### src/rtl/layer_seq_pkg.sv
// -----------------------------------------------------------------------------
// layer_seq_pkg
// Shared definitions for the per-layer convolution sequencer:
//   - one-hot state encoding of the sequencer FSM
//   - cmd_reg0 op codes, target codes and field bit positions
//   - AXI-Stream source indices (bias, LeakyReLU, weight, feature)
//   - helpers that assemble cmd_reg0 words
// Used by layer_seq_ctrl and layer_seq_axis_mux.
// -----------------------------------------------------------------------------
package layer_seq_pkg;

  typedef enum logic [7:0] {
    ST_IDLE   = 8'b0000_0001,
    ST_BIAS   = 8'b0000_0010,
    ST_LRELU  = 8'b0000_0100,
    ST_WEIGHT = 8'b0000_1000,
    ST_FEAT   = 8'b0001_0000,
    ST_CONV   = 8'b0010_0000,
    ST_DMA_RX = 8'b0100_0000,
    ST_DONE   = 8'b1000_0000
  } state_t;

  // cmd_reg0 op nibble
  localparam logic [3:0] OP_NONE       = 4'h0;
  localparam logic [3:0] OP_TX_START   = 4'h1;
  localparam logic [3:0] OP_READ_START = 4'h2;
  localparam logic [3:0] OP_CONV_START = 4'h4;

  // cmd_reg0 target nibble
  localparam logic [3:0] TGT_WEIGHT = 4'h1;
  localparam logic [3:0] TGT_BIAS   = 4'h2;
  localparam logic [3:0] TGT_LRELU  = 4'h3;
  localparam logic [3:0] TGT_FEAT   = 4'h8;

  // cmd_reg0 field positions
  localparam int CMD_OP_LSB     = 0;
  localparam int CMD_TGT_LSB    = 4;
  localparam int CMD_FEAT_BIT   = 8;
  localparam int CMD_ROWPOS_LSB = 9;
  localparam int CMD_BATCH_LSB  = 12;
  localparam int CMD_FIXED_BIT  = 14;
  localparam int CMD_ROWS_LSB   = 16;

  // Row position codes
  localparam logic [1:0] ROWPOS_FIRST = 2'd0;
  localparam logic [1:0] ROWPOS_MID   = 2'd1;
  localparam logic [1:0] ROWPOS_LAST  = 2'd2;

  // Stream source indices
  localparam int         SRC_NUM    = 4;
  localparam logic [1:0] SRC_BIAS   = 2'd0;
  localparam logic [1:0] SRC_LRELU  = 2'd1;
  localparam logic [1:0] SRC_WEIGHT = 2'd2;
  localparam logic [1:0] SRC_FEAT   = 2'd3;

  // Load-phase command: only target and op are populated.
  function automatic logic [31:0] load_cmd(input logic [3:0] tgt);
    logic [31:0] v;
    v = '0;
    v[CMD_TGT_LSB +: 4] = tgt;
    v[CMD_OP_LSB +: 4]  = OP_TX_START;
    return v;
  endfunction

  // Feature-phase command (feature batches, convolution, readback).
  function automatic logic [31:0] feat_cmd(input logic [3:0] op,
                                           input logic [1:0] rowpos,
                                           input logic [1:0] batch,
                                           input logic [7:0] rows);
    logic [31:0] v;
    v = '0;
    v[CMD_ROWS_LSB +: 8]   = rows;
    v[CMD_FIXED_BIT]       = 1'b1;
    v[CMD_BATCH_LSB +: 2]  = batch;
    v[CMD_ROWPOS_LSB +: 2] = rowpos;
    v[CMD_FEAT_BIT]        = 1'b1;
    v[CMD_TGT_LSB +: 4]    = TGT_FEAT;
    v[CMD_OP_LSB +: 4]     = op;
    return v;
  endfunction

endpackage

### src/rtl/layer_seq_axis_mux.sv
// -----------------------------------------------------------------------------
// layer_seq_axis_mux
// 4:1 AXI-Stream multiplexer. When enabled, the selected source drives the
// output stream and receives the downstream ready; all other sources see
// ready low. When disabled the output stream is idle (valid/last/data = 0).
// tkeep is constant all-ones.
// Ports:
//   i_en           mux enable (a load or feature phase is active)
//   i_sel          selected source index
//   i_src_tdata    packed source data, source i at [i*DATA_W +: DATA_W]
//   i_src_tvalid   per-source valid
//   i_src_tlast    per-source last
//   o_src_tready   per-source ready
//   o_tdata/o_tkeep/o_tvalid/o_tlast  output stream
//   i_tready       output stream ready
// -----------------------------------------------------------------------------
module layer_seq_axis_mux
  import layer_seq_pkg::*;
#(
  parameter int DATA_W = 64
) (
  input  logic                      i_en,
  input  logic [1:0]                i_sel,
  input  logic [SRC_NUM*DATA_W-1:0] i_src_tdata,
  input  logic [SRC_NUM-1:0]        i_src_tvalid,
  input  logic [SRC_NUM-1:0]        i_src_tlast,
  output logic [SRC_NUM-1:0]        o_src_tready,
  output logic [DATA_W-1:0]         o_tdata,
  output logic [DATA_W/8-1:0]       o_tkeep,
  output logic                      o_tvalid,
  output logic                      o_tlast,
  input  logic                      i_tready
);

  assign o_tkeep = '1;

  always_comb begin
    o_tdata      = '0;
    o_tvalid     = 1'b0;
    o_tlast      = 1'b0;
    o_src_tready = '0;
    for (int i = 0; i < SRC_NUM; i++) begin
      if (i_en && (i_sel == 2'(i))) begin
        o_tdata         = i_src_tdata[i*DATA_W +: DATA_W];
        o_tvalid        = i_src_tvalid[i];
        o_tlast         = i_src_tlast[i];
        o_src_tready[i] = i_tready;
      end
    end
  end

endmodule

### src/rtl/layer_seq_ctrl.sv
// -----------------------------------------------------------------------------
// layer_seq_ctrl
// Per-layer sequencer for the convolution accelerator. Walks the load phases
// (bias, LeakyReLU table, weights), then for every row block iterates the
// feature batches and convolutions and finishes with a DMA readback. Each
// phase is started by writing cmd_reg0 with a nonzero op nibble for exactly
// one cycle; task_finish from the accelerator advances the sequence.
//
// Optional build macro: LAYER_SEQ_TIMEOUT_EN
//   defined   - a 16-bit wait counter aborts any waiting state after
//               TIMEOUT_CYC cycles, sets sticky err_timeout, returns to IDLE.
//   undefined - no counter; err_timeout is constant 0.
//
// Ports:
//   sclk, s_rst           clock, synchronous active-high reset
//   start                 one-cycle layer start (ignored while busy)
//   cfg_pix_num, cfg_geom layer configuration, latched on start
//   task_finish           accelerator phase-complete pulse
//   cmd_reg0..2           command registers
//   src_tdata/tvalid/tlast/tready  four stream sources (bias, lrelu, weight, feature)
//   src_rst               per-source generator reset
//   m_axis_*              muxed MM2S stream
//   busy, done            layer in progress / one-cycle end-of-layer pulse
//   err_timeout           sticky watchdog error
//   tx_cnt, batch_cnt     current row block and feature batch
// -----------------------------------------------------------------------------
module layer_seq_ctrl
  import layer_seq_pkg::*;
#(
  parameter int         DATA_W      = 64,
  parameter int         BATCH_NUM   = 2,
  parameter int         ROW_BLK_NUM = 13,
  parameter logic [7:0] MID_ROWS    = 8'h24,
  parameter logic [7:0] LAST_ROWS   = 8'h06,
  parameter int         TIMEOUT_CYC = 65535
) (
  input  logic                  sclk,
  input  logic                  s_rst,
  input  logic                  start,
  input  logic [15:0]           cfg_pix_num,
  input  logic [31:0]           cfg_geom,
  input  logic                  task_finish,
  output logic [31:0]           cmd_reg0,
  output logic [31:0]           cmd_reg1,
  output logic [31:0]           cmd_reg2,
  input  logic [4*DATA_W-1:0]   src_tdata,
  input  logic [3:0]            src_tvalid,
  input  logic [3:0]            src_tlast,
  output logic [3:0]            src_tready,
  output logic [3:0]            src_rst,
  output logic [DATA_W-1:0]     m_axis_tdata,
  output logic [DATA_W/8-1:0]   m_axis_tkeep,
  output logic                  m_axis_tvalid,
  output logic                  m_axis_tlast,
  input  logic                  m_axis_tready,
  output logic                  busy,
  output logic                  done,
  output logic                  err_timeout,
  output logic [7:0]            tx_cnt,
  output logic [1:0]            batch_cnt
);

  localparam logic [1:0] LAST_BATCH = 2'(BATCH_NUM - 1);
  localparam logic [7:0] LAST_BLK   = 8'(ROW_BLK_NUM - 1);

  state_t      r_state;
  state_t      w_state_nxt;
  logic [31:0] r_cmd0, r_cmd1, r_cmd2;
  logic [31:0] w_cmd0_nxt, w_cmd1_nxt;
  logic [15:0] r_pix_num;
  logic [7:0]  r_tx_cnt, w_tx_nxt;
  logic [1:0]  r_batch_cnt, w_batch_nxt;
  logic        w_start_acc;
  logic        w_wd_hit;
  logic        w_waiting;
  logic        w_feat_phase;
  logic        w_mux_en;
  logic [1:0]  w_mux_sel;

  function automatic logic [1:0] row_pos(input logic [7:0] t);
    if (t == 8'd0)     return ROWPOS_FIRST;
    if (t == LAST_BLK) return ROWPOS_LAST;
    return ROWPOS_MID;
  endfunction

  function automatic logic [31:0] feat_word(input logic [3:0] op,
                                            input logic [7:0] t,
                                            input logic [1:0] b);
    logic [1:0] rp;
    rp = row_pos(t);
    return feat_cmd(op, rp, b, (rp == ROWPOS_LAST) ? LAST_ROWS : MID_ROWS);
  endfunction

  assign w_waiting = r_state inside {ST_BIAS, ST_LRELU, ST_WEIGHT,
                                     ST_FEAT, ST_CONV, ST_DMA_RX};

  // Next state and next command words. The op nibble defaults to zero so it
  // is nonzero only in the first cycle after a transition writes it.
  always_comb begin
    w_state_nxt = r_state;
    w_cmd0_nxt  = r_cmd0;
    w_cmd0_nxt[CMD_OP_LSB +: 4] = OP_NONE;
    w_cmd1_nxt  = r_cmd1;
    w_tx_nxt    = r_tx_cnt;
    w_batch_nxt = r_batch_cnt;
    w_start_acc = 1'b0;
    unique case (r_state)
      ST_IDLE: begin
        if (start) begin
          w_start_acc = 1'b1;
          w_state_nxt = ST_BIAS;
          w_cmd0_nxt  = load_cmd(TGT_BIAS);
        end
      end
      ST_BIAS: begin
        if (task_finish) begin
          w_state_nxt = ST_LRELU;
          w_cmd0_nxt  = load_cmd(TGT_LRELU);
        end
      end
      ST_LRELU: begin
        if (task_finish) begin
          w_state_nxt = ST_WEIGHT;
          w_cmd0_nxt  = load_cmd(TGT_WEIGHT);
        end
      end
      ST_WEIGHT: begin
        if (task_finish) begin
          w_state_nxt = ST_FEAT;
          w_tx_nxt    = 8'd0;
          w_batch_nxt = 2'd0;
          w_cmd0_nxt  = feat_word(OP_TX_START, 8'd0, 2'd0);
        end
      end
      ST_FEAT: begin
        if (task_finish) begin
          w_state_nxt = ST_CONV;
          w_cmd0_nxt  = feat_word(OP_CONV_START, r_tx_cnt, r_batch_cnt);
          w_cmd1_nxt  = {r_pix_num, 8'h00, 6'b0, r_batch_cnt};
        end
      end
      ST_CONV: begin
        if (task_finish) begin
          if (r_batch_cnt != LAST_BATCH) begin
            w_state_nxt = ST_FEAT;
            w_batch_nxt = r_batch_cnt + 2'd1;
            w_cmd0_nxt  = feat_word(OP_TX_START, r_tx_cnt, r_batch_cnt + 2'd1);
          end else begin
            w_state_nxt = ST_DMA_RX;
            w_batch_nxt = 2'd0;
            w_cmd0_nxt  = feat_word(OP_READ_START, r_tx_cnt, 2'd0);
          end
        end
      end
      ST_DMA_RX: begin
        if (task_finish) begin
          if (r_tx_cnt != LAST_BLK) begin
            w_state_nxt = ST_FEAT;
            w_tx_nxt    = r_tx_cnt + 8'd1;
            w_batch_nxt = 2'd0;
            w_cmd0_nxt  = feat_word(OP_TX_START, r_tx_cnt + 8'd1, 2'd0);
          end else begin
            w_state_nxt = ST_DONE;
          end
        end
      end
      ST_DONE: begin
        w_state_nxt = ST_IDLE;
        w_tx_nxt    = 8'd0;
      end
      default: w_state_nxt = ST_IDLE;
    endcase
    // Watchdog abort takes priority over a same-cycle task_finish.
    if (w_wd_hit) begin
      w_state_nxt = ST_IDLE;
      w_cmd0_nxt  = r_cmd0;
      w_cmd0_nxt[CMD_OP_LSB +: 4] = OP_NONE;
      w_cmd1_nxt  = r_cmd1;
      w_tx_nxt    = r_tx_cnt;
      w_batch_nxt = r_batch_cnt;
    end
  end

  always_ff @(posedge sclk) begin
    if (s_rst) r_state <= ST_IDLE;
    else       r_state <= w_state_nxt;
  end

  always_ff @(posedge sclk) begin
    if (s_rst) begin
      r_cmd0      <= '0;
      r_cmd1      <= '0;
      r_cmd2      <= '0;
      r_pix_num   <= '0;
      r_tx_cnt    <= '0;
      r_batch_cnt <= '0;
    end else begin
      r_cmd0      <= w_cmd0_nxt;
      r_cmd1      <= w_cmd1_nxt;
      r_tx_cnt    <= w_tx_nxt;
      r_batch_cnt <= w_batch_nxt;
      if (w_start_acc) begin
        r_cmd2    <= cfg_geom;
        r_pix_num <= cfg_pix_num;
      end
    end
  end

`ifdef LAYER_SEQ_TIMEOUT_EN
  localparam logic [15:0] WD_LAST = 16'(TIMEOUT_CYC - 1);

  logic [15:0] r_wait_cnt;
  logic        r_err;

  // Cleared on every state change, so it measures time spent in the current
  // state only. Reaching WD_LAST means the next edge is TIMEOUT_CYC cycles
  // after entry.
  always_ff @(posedge sclk) begin
    if (s_rst)                       r_wait_cnt <= '0;
    else if (w_state_nxt != r_state) r_wait_cnt <= '0;
    else if (w_waiting)              r_wait_cnt <= r_wait_cnt + 16'd1;
  end

  assign w_wd_hit = w_waiting && (r_wait_cnt == WD_LAST);

  always_ff @(posedge sclk) begin
    if (s_rst)            r_err <= 1'b0;
    else if (w_wd_hit)    r_err <= 1'b1;
    else if (w_start_acc) r_err <= 1'b0;
  end

  assign err_timeout = r_err;
`else
  // Watchdog not built: never fires for any legal (non-negative) limit.
  assign w_wd_hit    = (TIMEOUT_CYC < 0);
  assign err_timeout = 1'b0;
`endif

  assign cmd_reg0  = r_cmd0;
  assign cmd_reg1  = r_cmd1;
  assign cmd_reg2  = r_cmd2;
  assign tx_cnt    = r_tx_cnt;
  assign batch_cnt = r_batch_cnt;
  assign busy      = (r_state != ST_IDLE);
  assign done      = (r_state == ST_DONE);

  // The feature generator stays live across the whole row-block loop.
  assign w_feat_phase = r_state inside {ST_FEAT, ST_CONV, ST_DMA_RX};
  assign src_rst = {s_rst | ~w_feat_phase,
                    s_rst | (r_state != ST_WEIGHT),
                    s_rst | (r_state != ST_LRELU),
                    s_rst | (r_state != ST_BIAS)};

  always_comb begin
    w_mux_en  = 1'b1;
    w_mux_sel = SRC_BIAS;
    unique case (r_state)
      ST_BIAS:   w_mux_sel = SRC_BIAS;
      ST_LRELU:  w_mux_sel = SRC_LRELU;
      ST_WEIGHT: w_mux_sel = SRC_WEIGHT;
      ST_FEAT:   w_mux_sel = SRC_FEAT;
      default:   w_mux_en  = 1'b0;
    endcase
  end

  layer_seq_axis_mux #(
    .DATA_W (DATA_W)
  ) u_axis_mux (
    .i_en         (w_mux_en),
    .i_sel        (w_mux_sel),
    .i_src_tdata  (src_tdata),
    .i_src_tvalid (src_tvalid),
    .i_src_tlast  (src_tlast),
    .o_src_tready (src_tready),
    .o_tdata      (m_axis_tdata),
    .o_tkeep      (m_axis_tkeep),
    .o_tvalid     (m_axis_tvalid),
    .o_tlast      (m_axis_tlast),
    .i_tready     (m_axis_tready)
  );

endmodule
### config.mk
export PLATFORM = ihp-sg13g2
export DESIGN_NAME = layer_seq_ctrl
export DESIGN_NICKNAME = d
export VERILOG_FILES = /design/src/rtl/layer_seq_pkg.sv /design/src/rtl/layer_seq_axis_mux.sv /design/src/rtl/layer_seq_ctrl.sv
export SDC_FILE = /design/constraint.sdc
export NUM_CORES = 1
export LEC_CHECK = 0
export ABC_AREA = 1
export BUFFER_PORTS_ARGS = -buffer_cell sg13g2_buf_2
export CORE_ASPECT_RATIO = 1.5
export CORE_UTILIZATION = 46
export DETAILED_ROUTE_END_ITERATION = 10
export HOLD_SLACK_MARGIN = 0.03
export PLACE_DENSITY_LB_ADDON = 0.3
export SLEW_MARGIN = 40
export SYNTH_ARGS = -nofsm -noshare
export SYNTH_HDL_FRONTEND = slang
export SYNTH_SLANG_ARGS = --single-unit
export TNS_END_PERCENT = 50
### constraint.sdc
create_clock -name sclk -period 2.3 [get_ports sclk]
set_clock_uncertainty 0.05 [all_clocks]
set_input_delay 0.115 -clock sclk [delete_from_list [all_inputs] [get_ports sclk]]
set_output_delay 0.115 -clock sclk [all_outputs]
set_load 0.05 [all_outputs]
==> results of run 1 <==
worst max-delay path, delay by kind of cell, from the launching register on:
family                 cells  cell delay [ns]
flip-flops                 1             0.20
AO/OA/AOI/OAI              1             0.12
AND/OR/NAND/NOR            4             0.48
buffers and inverters      4             0.74
metrics by stage:
step                hold slack [ns]  instance area, um^2
finish                       0.0348                17300
global route                 0.0483                17300
CTS                          0.0378                17300
detailed placement            0.231                15700
global placement              0.225                15700
floorplan                     0.164                11700
sequential cells by signal, indices dropped and copies added (netlist names):
signal	flops
cmd_reg0	11
r_state	8
r_pix_num	16
cmd_reg1	18
batch_cnt	2
cmd_reg2	32
tx_cnt	8
synthesized netlist by cell type, drive strengths merged, types with 2 or more instances:
master,n
dfrbpq,95
inv,85
nand2,174
nor2b,4
nor2,48
xnor2,2
o21ai,77
nand2b,3
nand3,7
a22oi,101
nor3,8
a21oi,89
buf,101
nand4,20
layout make-up:
| class | instances | area [um^2] |
|---|---|---|
| tie | 135 | 980 |
| clock buffer | 17 | 749 |
| fill | 1018 | 5740 |
| inverter | 85 | 466 |
| sequential | 95 | 4650 |
| multi-input combinational | 537 | 4790 |
| clock inverter | 1 | 5.44 |
| timing repair buffer | 598 | 5640 |
cell usage in the layout (no fill, tap or decap):
cell type	n
inv_2	2
inv_1	84
nor2b_1	4
nand3_1	7
buf_8	1
nand2_1	170
a22oi_1	101
dfrbpq_1	95
nor3_2	1
tiehi	103
dlygate4sd3_1	49
and3_1	1
buf_1	78
o21ai_1	77
a21oi_2	2
a21oi_1	87
xnor2_1	2
nand2_2	4
and2_1	1
nor3_1	7
a221oi_1	1
nor2_1	37
nand2b_2	1
buf_2	471
tielo	32
buf_16	16
nand4_1	20
nor2_2	11
nor4_1	1
nand2b_1	2
where the power goes:
part           total (mW)  switching (mW)  internal, mW
clock                1.54           0.495          1.04
combinational        3.01            2.16         0.852
sequential           3.12           0.187          2.94
cell families (layout without fill, tap and decap cells):
family | Yosys count | count (layout) | synth area share [%]
compound gates | 268 | 268 | 24.5
xor+xnor | 2 | 2 | 0.271
buf+inv | 186 | 701 | 11.7
flops | 95 | 95 | 43.5
other cells | 2 | 135 | 0.136
simple gates | 267 | 267 | 19.9
repair_timing:
action | in CTS | in global routing
hold buffers | 49 | 0
setup endpoints to repair | 0 | 0
setup buffers | 0 | 0
endpoints found under the hold margin | 51 | 0
how the worst max path moves through the flow:
stage,start,end,slack [ns],depth (start not counted)
6_report,r_state[4]$_SDFFE_PP0P_,m_axis_tdata[26],0.30,9
5_1_grt,r_state[3]$_SDFFE_PP0P_,m_axis_tdata[59],0.16,9
4_1_cts,r_state[4]$_SDFFE_PP0P_,m_axis_tdata[26],0.30,9
3_5_place_dp,r_state[4]$_SDFFE_PP0P_,cmd_reg2[20]$_SDFFE_PP0P_,0.50,11
3_3_place_gp,r_state[4]$_SDFFE_PP0P_,cmd_reg2[14]$_SDFFE_PP0P_,0.63,11
2_1_floorplan,tx_cnt[2]$_SDFFE_PP0P_,cmd_reg0[21]$_SDFFE_PP0P_,0.92,10
routing by layer:
| metal | wire [um] | track usage [%] | share of wire, % |
|---|---|---|---|
| Metal5 | 28 | 0 | 0.063 |
| Metal4 | 3180 | 0.365 | 7.1 |
| Metal3 | 21100 | 26.1 | 47 |
| Metal2 | 20400 | 41.1 | 46 |
==> metrics.txt, run 1 <==
via count 8,201; min Tclk post-route 2.00 ns; post-CTS sizing 0; Die X 160 um; Warnings, synthesis 1; Die Ht 222 um; Distinct cells, synth 29; Mapped Cells 820; worst reg2reg setup slack 0.36 ns; fin. max-slew vios 0; status finished with violations; n_taps 0; CP required 2.13 ns; post-DP HPWL 36.2 mm; DRC violations left 0; worst min path class input port to flop; CTS H-tree lvls 4; worst r2r src r_state[4]$_SDFFE_PP0P_; Starting Density 46.5%; critical path class flop to primary output; initial antenna violation count 0; Die Area 35,400 um^2; CORE AREA 23,000 um^2; Setup WS pre-CTS 0.500 ns; # placed instances 1,401; vias in the first global route 7,651; final hold vios 0; setup ws final 0.304 ns; Synth Flop Type dfrbpq_1; Slowest Stage Delay on Critical Path 0.21 ns; critical path launch point type flop; CP endpoint kind primary output; FF-to-FF End cmd_reg2[20]$_SDFFE_PP0P_; Detailed Route WL 44.7 mm; Max-cap violations 0; Syn Area/Cell 13.1 um^2; post-synthesis register bit count 95; via/cell ratio 5.59; setup TNS 0 ns; Layout area overhead 61.4%; Ant. Diodes 0; Skew-Pair Late Insertion Delay 0.30 ns; Root Buffer buf_8; RSZ-0062 raised after global routing no; Hold Path Depth 4; DRT iter0 DRCs 826; CP max-delay cell nor2_2; r2r worst-path depth 11; Leakage Power 507 nW; Critical Path Most Common Cell buf_1; Worst Hold Launch start; Tcrit/Tclk final 86.8%; Routed Antenna Nets 0; failing checks fanout limit; CTS buffer count 17; worst-path cell chain nor2_2, nand2_2, nor2_2, buf_1, buf_1, buf_1, a22oi_1, nand2_1, buf_2; CTS sink cnt 95; FMAX 501 MHz; power density cells 444 nW/um^2; final non-filler cell total 1,468; Final Setup Violations 0; WL/cell 30.4 um; final design utilization 75.1%; share of cells above drive strength 1 34.7%; Hold Path End r_state[0]$_SDFFE_PP1P_; overall power 7.67 mW; Initial DRT Pass Iterations 5; port bufs 467; clock tree buffer depth 2; routability cong. 0.712; worst path arrival time 1.83 ns; Rows 49; Total Routing Usage GR 16.4%; fin nets 1,786; CP Max Fanout 8; CTS tree built; VDD IR max 7.86 mV; Least-Margin Pin Slew 0.386 ns; max_slew headroom 84.6%; sequential element share of the synthesized area 43.5%; pins over their fanout limit 1; Area contributors post-synth dfrbpq_1, nand2_1, a22oi_1; I/O pin cnt 508; first-pass GRT wire length 63.0 mm; Yosys top cell by area dfrbpq_1; gr ovfl total 0; Mapped Area 10,700 um^2; Clock Pin Slew Worst Setup and Hold Paths 0.03 ns; share of the synthesized area in the top cell type 43.5%; largest net degree at the start of global routing 17
No activity file was read; power rests on OpenSTA's default activity.
==> inputs of run 2 (changes only) <==
--- a/config.mk
+++ b/config.mk
@@ -12,6 +12,7 @@
 export DETAILED_ROUTE_END_ITERATION = 10
 export HOLD_SLACK_MARGIN = 0.03
 export PLACE_DENSITY_LB_ADDON = 0.3
+export REMOVE_ABC_BUFFERS = 1
 export SLEW_MARGIN = 40
 export SYNTH_ARGS = -nofsm -noshare
 export SYNTH_HDL_FRONTEND = slang
==> run 2 against run 1 <==
Against the previous run:
- via count is 2.4% lower
- the run still ends with fanout limit unresolved
- utilization is 0.38 points higher
- largest cell class unchanged
- first-iteration DRC count is 21% lower
- routed wire length is 4.1% lower
- global-route usage is 0.62 points lower
- register-to-register slack better by 0.20 ns
- largest power group unchanged
- die area stayed put
==> metrics.txt, run 2 (synthesis gave the netlist of run 1 again) <==
worst path arrival time 1.80 ns; Die Area 35,400 um^2; commonest cells after routing, fill and taps aside buf_2, nand2_1, tiehi, a22oi_1, dfrbpq_1; share of cells above drive strength 1 34.6%; max_slew headroom 85.4%; Setup WS pre-CTS 0.655 ns; DRC violations left 0; RSZ-0062 raised after global routing no; port bufs 467; fin nets 1,795; Initial DRT Pass Iterations 5; I/O pin cnt 508; Detailed Route WL 42.9 mm; post-CTS sizing 0; final hold vios 0; n_taps 0; Least-Margin Pin Slew 0.367 ns; initial antenna violation count 0; Rows 49; CTS sink cnt 95; FF+latch area 4650 um^2; hold buffer count at cts 51; hold slack 0.238 ns; commonest non-fill, non-tap cell in the layout buf_2; CTS H-tree lvls 4; overall power 7.62 mW; largest net degree at the start of global routing 17; CTS tree built; number of flip-flops in the largest register 32; critical path launch point type flop; Die X 160 um; fill count 1,110; CP required 2.13 ns; power density cells 439 nW/um^2; Routed Antenna Nets 0; VDD IR max 8.71 mV; Clock Pin Slew Worst Setup and Hold Paths 0.03 ns; pins over their fanout limit 1; clock tree buffer depth 2; final non-filler cell total 1,477; # placed instances 1,408; setup ws final 0.338 ns; post-CTS setup buffer count 0; status finished with violations; CP endpoint kind primary output; min Tclk post-route 1.96 ns; critical path class flop to primary output; WL/cell 29.0 um; Total Routing Usage GR 15.8%; Final Setup Violations 0; Leakage Power 483 nW; CTS buffer count 17; worst min path class flop to flop; DRT iter0 DRCs 651; first-pass GRT wire length 60.9 mm; Ant. Diodes 0; Skew-Pair Late Insertion Delay 0.29 ns; fin. max-slew vios 0; vias in the first global route 7,693; Layout area overhead 62.2%; routability cong. 0.709; via count 8,007; CP Max Fanout 8; post-DP HPWL 36.2 mm; CORE AREA 23,000 um^2; Max-cap violations 0; Die Ht 222 um; Tcrit/Tclk final 85.3%; failing checks fanout limit; multi-input combinational cell area 4790 um^2; via/cell ratio 5.42; Root Buffer buf_8; Starting Density 46.5%; gr ovfl total 0; FMAX 510 MHz
run 2: cell types whose count changed in the layout (fill, tap and decap cells not counted), sizes merged:
cell | previous run | this run
buf | 566 | 573
dlygate4sd3 | 49 | 51
run 2: layout make-up:
cell class	count	area share [%]
Inverter	85	2.68
Tie cell	135	5.64
Sequential cell	95	26.8
Timing Repair Buffer	607	33.0
Multi-Input combinational cell	537	27.6
Clock inverter	1	0.0313
Clock buffer	17	4.31
run 2: final timing paths:
check                            startpoint                        end  slack [ns]  cells after the start
hold / removal    r_pix_num[1]$_SDFFE_PP0P_  cmd_reg1[17]$_SDFFE_PP0P_        0.24                      2
hold reg to reg   r_pix_num[1]$_SDFFE_PP0P_  cmd_reg1[17]$_SDFFE_PP0P_        0.24                      2
setup reg to reg    r_state[4]$_SDFFE_PP0P_  cmd_reg2[15]$_SDFFE_PP0P_        0.56                     10
setup / recovery    r_state[4]$_SDFFE_PP0P_            m_axis_tdata[7]        0.34                      9
run 2: report_power, final:
| group | internal [mW] | switching (mW) |
|---|---|---|
| Combinational | 0.861 | 2.12 |
| Clock | 1.04 | 0.488 |
| Sequential | 2.94 | 0.173 |
run 2: worst max-delay path, stage by stage (launching register included):
cell and delay [ns]:
dfrbpq_1 0.20, nor2_2 0.11, nand2_2 0.10, nor2_1 0.31
buf_2 0.21, buf_2 0.10, buf_1 0.16, nand2_1 0.08
nand4_1 0.06, buf_2 0.15
run 2: routing by layer:
metal   vias up  global-route usage [%]  routed length, um
Metal5        -                       0                 52
Metal4        9                    1.08               2760
Metal3      339                    26.0              20700
Metal2     3656                    37.6              19300
Metal1     4003                       -                  -
run 2: stage by stage:
step	utilization, %	setup TNS, ns	cell area (um^2)
after floorplan	-	-10.36	10900
after global placement	68.5	0	15800
after detailed placement	68.5	0	15800
after CTS	75.4	0	17400
after global routing	75.4	0	17400
final	75.4	0	17400
==> inputs of run 3 (changes only) <==
--- a/config.mk
+++ b/config.mk
@@ -8,7 +8,7 @@
 export ABC_AREA = 1
 export BUFFER_PORTS_ARGS = -buffer_cell sg13g2_buf_2
 export CORE_ASPECT_RATIO = 1.5
-export CORE_UTILIZATION = 46
+export CORE_UTILIZATION = 47
 export DETAILED_ROUTE_END_ITERATION = 10
 export HOLD_SLACK_MARGIN = 0.03
 export PLACE_DENSITY_LB_ADDON = 0.3
@@ -16,5 +16,6 @@
 export SLEW_MARGIN = 40
 export SYNTH_ARGS = -nofsm -noshare
 export SYNTH_HDL_FRONTEND = slang
+export SYNTH_HIERARCHICAL = 1
 export SYNTH_SLANG_ARGS = --single-unit
 export TNS_END_PERCENT = 50
==> constraint.sdc (replaced) <==
create_clock -name sclk -period 2 [get_ports sclk]
set_clock_uncertainty 0.05 [all_clocks]
set_input_delay 0.1 -clock sclk [delete_from_list [all_inputs] [get_ports sclk]]
set_output_delay 0.1 -clock sclk [all_outputs]
set_load 0.05 [all_outputs]
==> run 3 against run 2 <==
Against the previous run:
- cell count grew 33%
- critical path depth grew 5
- critical endpoint is now m_axis_tdata[62]
- sequential power grew 15%
- flip-flop and latch count is the same
- final area grew 25%
- routed wire length grew 24%
- the run ends with fanout limit, setup timing unresolved
- critical path type unchanged
- setup slack lost 0.35 ns
- non-clock buffer count grew 68
- power grew 23%
==> metrics.txt, run 3 <==
Root Buffer buf_8; post-DP HPWL 40.5 mm; CTS buffer count 17; first-pass GRT wire length 75.2 mm; DR WL Metal3 21.4 mm; setup TNS -0.0147 ns; vias in the first global route 9,911; setup ws final -0.0143 ns; CTS sink cnt 95; Rows 55; initial antenna violation count 0; port bufs 467; most common cell in the netlist inv_1; P_sw 3.50 mW; Die Ht 247 um; Die Area 43,500 um^2; min Tclk post-route 2.01 ns; worst min path class input port to flop; Detailed Route WL 53.2 mm; Mapped Cells 1,267; Reg power frac 38.0%; DRC violations left 0; CP endpoint kind primary output; CP Max Fanout 8; final non-filler cell total 1,969; largest net degree at the start of global routing 17; Starting Density 48.1%; n_taps 0; hold slack 0.0283 ns; clock tree buffer depth 2; P_int 5.90 mW; max_slew headroom 86.0%; RSZ-0062 raised after global routing yes; Routed Antenna Nets 0; FMAX 496 MHz; WL Metal4 5.53 mm; routing usage on Metal3 21.8%; Top Usage Layer GRT Metal2; Syn Area/Cell 11.1 um^2; Sw Share 37.2%; Layout area overhead 54.7%; critical path class flop to primary output; share of cells above drive strength 1 32.4%; Skew-Pair Late Insertion Delay 0.29 ns; Warnings, synthesis 4; power density cells 432 nW/um^2; Post-DP Area 19,100 um^2; fill count 1,344; # placed instances 1,872; Distinct cells, synth 31; fin. max-slew vios 0; Synth Flop Type dfrbpq_1; gr ovfl total 0; post-synthesis register bit count 95; CP required 1.85 ns; Final Setup Violations 2; status finished with violations; routability cong. 0.641; Metal4 global-route usage 1.27%; Clock power frac 18.8%; Tcrit/Tclk final 101%; via/cell ratio 5.59; Least-Margin Pin Slew 0.352 ns; Max-cap violations 0; CORE AREA 29,200 um^2; CTS tree built; worst path arrival time 1.86 ns; critical path launch point type flop; final hold vios 0; CTS H-tree lvls 4; Synth top cells by count inv_1, nor3_1, nor2_1, nand2_1, dfrbpq_1; fin nets 2,287; Die X 176 um; I/O pin cnt 508; sequential element share of the synthesized area 33.1%; Logic pwr share 43.2%; pins over their fanout limit 1; Total Routing Usage GR 15.5%; commonest non-fill, non-tap cell in the layout buf_2; VDD IR max 6.51 mV; Ant. Diodes 0; share of the synthesized area in the top cell type 33.1%; via count 11,008; Clock Pin Slew Worst Setup and Hold Paths 0.03 ns; Area contributors post-synth dfrbpq_1, nor3_1, inv_1; DRT iter0 DRCs 1,151; overall power 9.39 mW; WL Metal2 26.3 mm; WL/cell 27.0 um; Metal2 Resource Use GR 40.9%; Leakage Power 650 nW; Mapped Area 14,100 um^2; number of flip-flops in the largest register 32; commonest cells after routing, fill and taps aside buf_2, inv_1, nor3_1, nor2_1, tiehi; Initial DRT Pass Iterations 7; Final Cell Area 21,700 um^2; failing checks fanout limit, setup timing; Yosys top cell by area dfrbpq_1
## run 3: cell types whose count changed after synthesis, moves of 15 or more
cell,change
a22oi_1,-100
buf_4,+15
inv_1,+194
nand2_1,-67
nand4_1,-16
nor2_1,+125
nor2b_1,+37
nor2b_2,+29
nor3_1,+198
## run 3: metrics by stage
step,utilization (%),worst slack (ns)
floorplan,-,-3.03
global placement,65.5,0.143
detailed placement,65.5,0.128
CTS,71.9,-0.0367
global route,74.4,-0.0949
finish,74.4,-0.0143
## run 3: kinds of logic after synthesis
logic type,count (synthesis),share of synthesized area [%]
buffers and inverters,403,19.2
DFF,95,33.1
and+or+nand+nor,591,36.0
other,3,0.155
AOI/OAI and AO/OA,172,11.2
xor gates and xnor gates,3,0.310
## run 3: critical path, cell delays in order, from the launching register on
cell and delay, ns:
dfrbpq_2 0.19, nor2_2 0.06, nand3b_1 0.15, nor2_2 0.13, buf_1 0.11, inv_2 0.05
nand2b_2 0.10, nand3_1 0.16, buf_8 0.13, buf_8 0.09, buf_8 0.09, nor2b_1 0.08
nor2_1 0.08, nand2_2 0.05, buf_8 0.09
## run 3: final cells by class
cell class	instances	area (um^2)	share of cell area, %
inverter	280	1530	7.06
tie	135	980	4.51
multi-input combinational	766	6810	31.3
timing repair buffer	675	7010	32.2
clock buffer	17	749	3.45
sequential	95	4660	21.4
clock inverter	1	5.44	0.0250
## run 3: path summary, 6_finish.rpt
| path | from | endpoint | slack [ns] | depth (start not counted) |
|---|---|---|---|---|
| worst max-delay path | r_state[6]$_SDFFE_PP0P_ | m_axis_tdata[62] | -0.01 | 14 |
| worst min-delay path | cfg_geom[7] | cmd_reg2[7]$_SDFFE_PP0P_ | 0.03 | 3 |
| worst max register to register | r_state[6]$_SDFFE_PP0P_ | cmd_reg0[9]$_SDFFE_PP0P_ | 0.21 | 18 |
| worst min register to register | cmd_reg2[24]$_SDFFE_PP0P_ | cmd_reg2[24]$_SDFFE_PP0P_ | 0.24 | 2 |
## run 3: power groups by stage
| stage | clock network (mW) | logic [mW] | registers (mW) |
|---|---|---|---|
| 6_report | 1.76 | 4.06 | 3.57 |
| 5_1_grt | 1.85 | 4.33 | 3.61 |
| 4_1_cts | 1.77 | 3.74 | 3.55 |
| 3_5_place_dp | 0 | 3.61 | 3.57 |
| 3_3_place_gp | 0 | 3.56 | 3.55 |
| 2_1_floorplan | 0 | 1.77 | 4.13 |
## run 3: per-layer routing
layer	vias to the layer above	part of all wire [%]
Metal5	-	0.13
Metal2	5038	49
Metal3	769	40
Metal4	6	10
Metal1	5195	-
## run 3: repair_timing
item                                    CTS  global route
gates resized for setup                  52           114
setup buffers                            17            16
endpoints found under the hold margin    55             0
hold buffers                             50             0
endpoints found under the setup margin   69            73
pin swaps                                 5            13
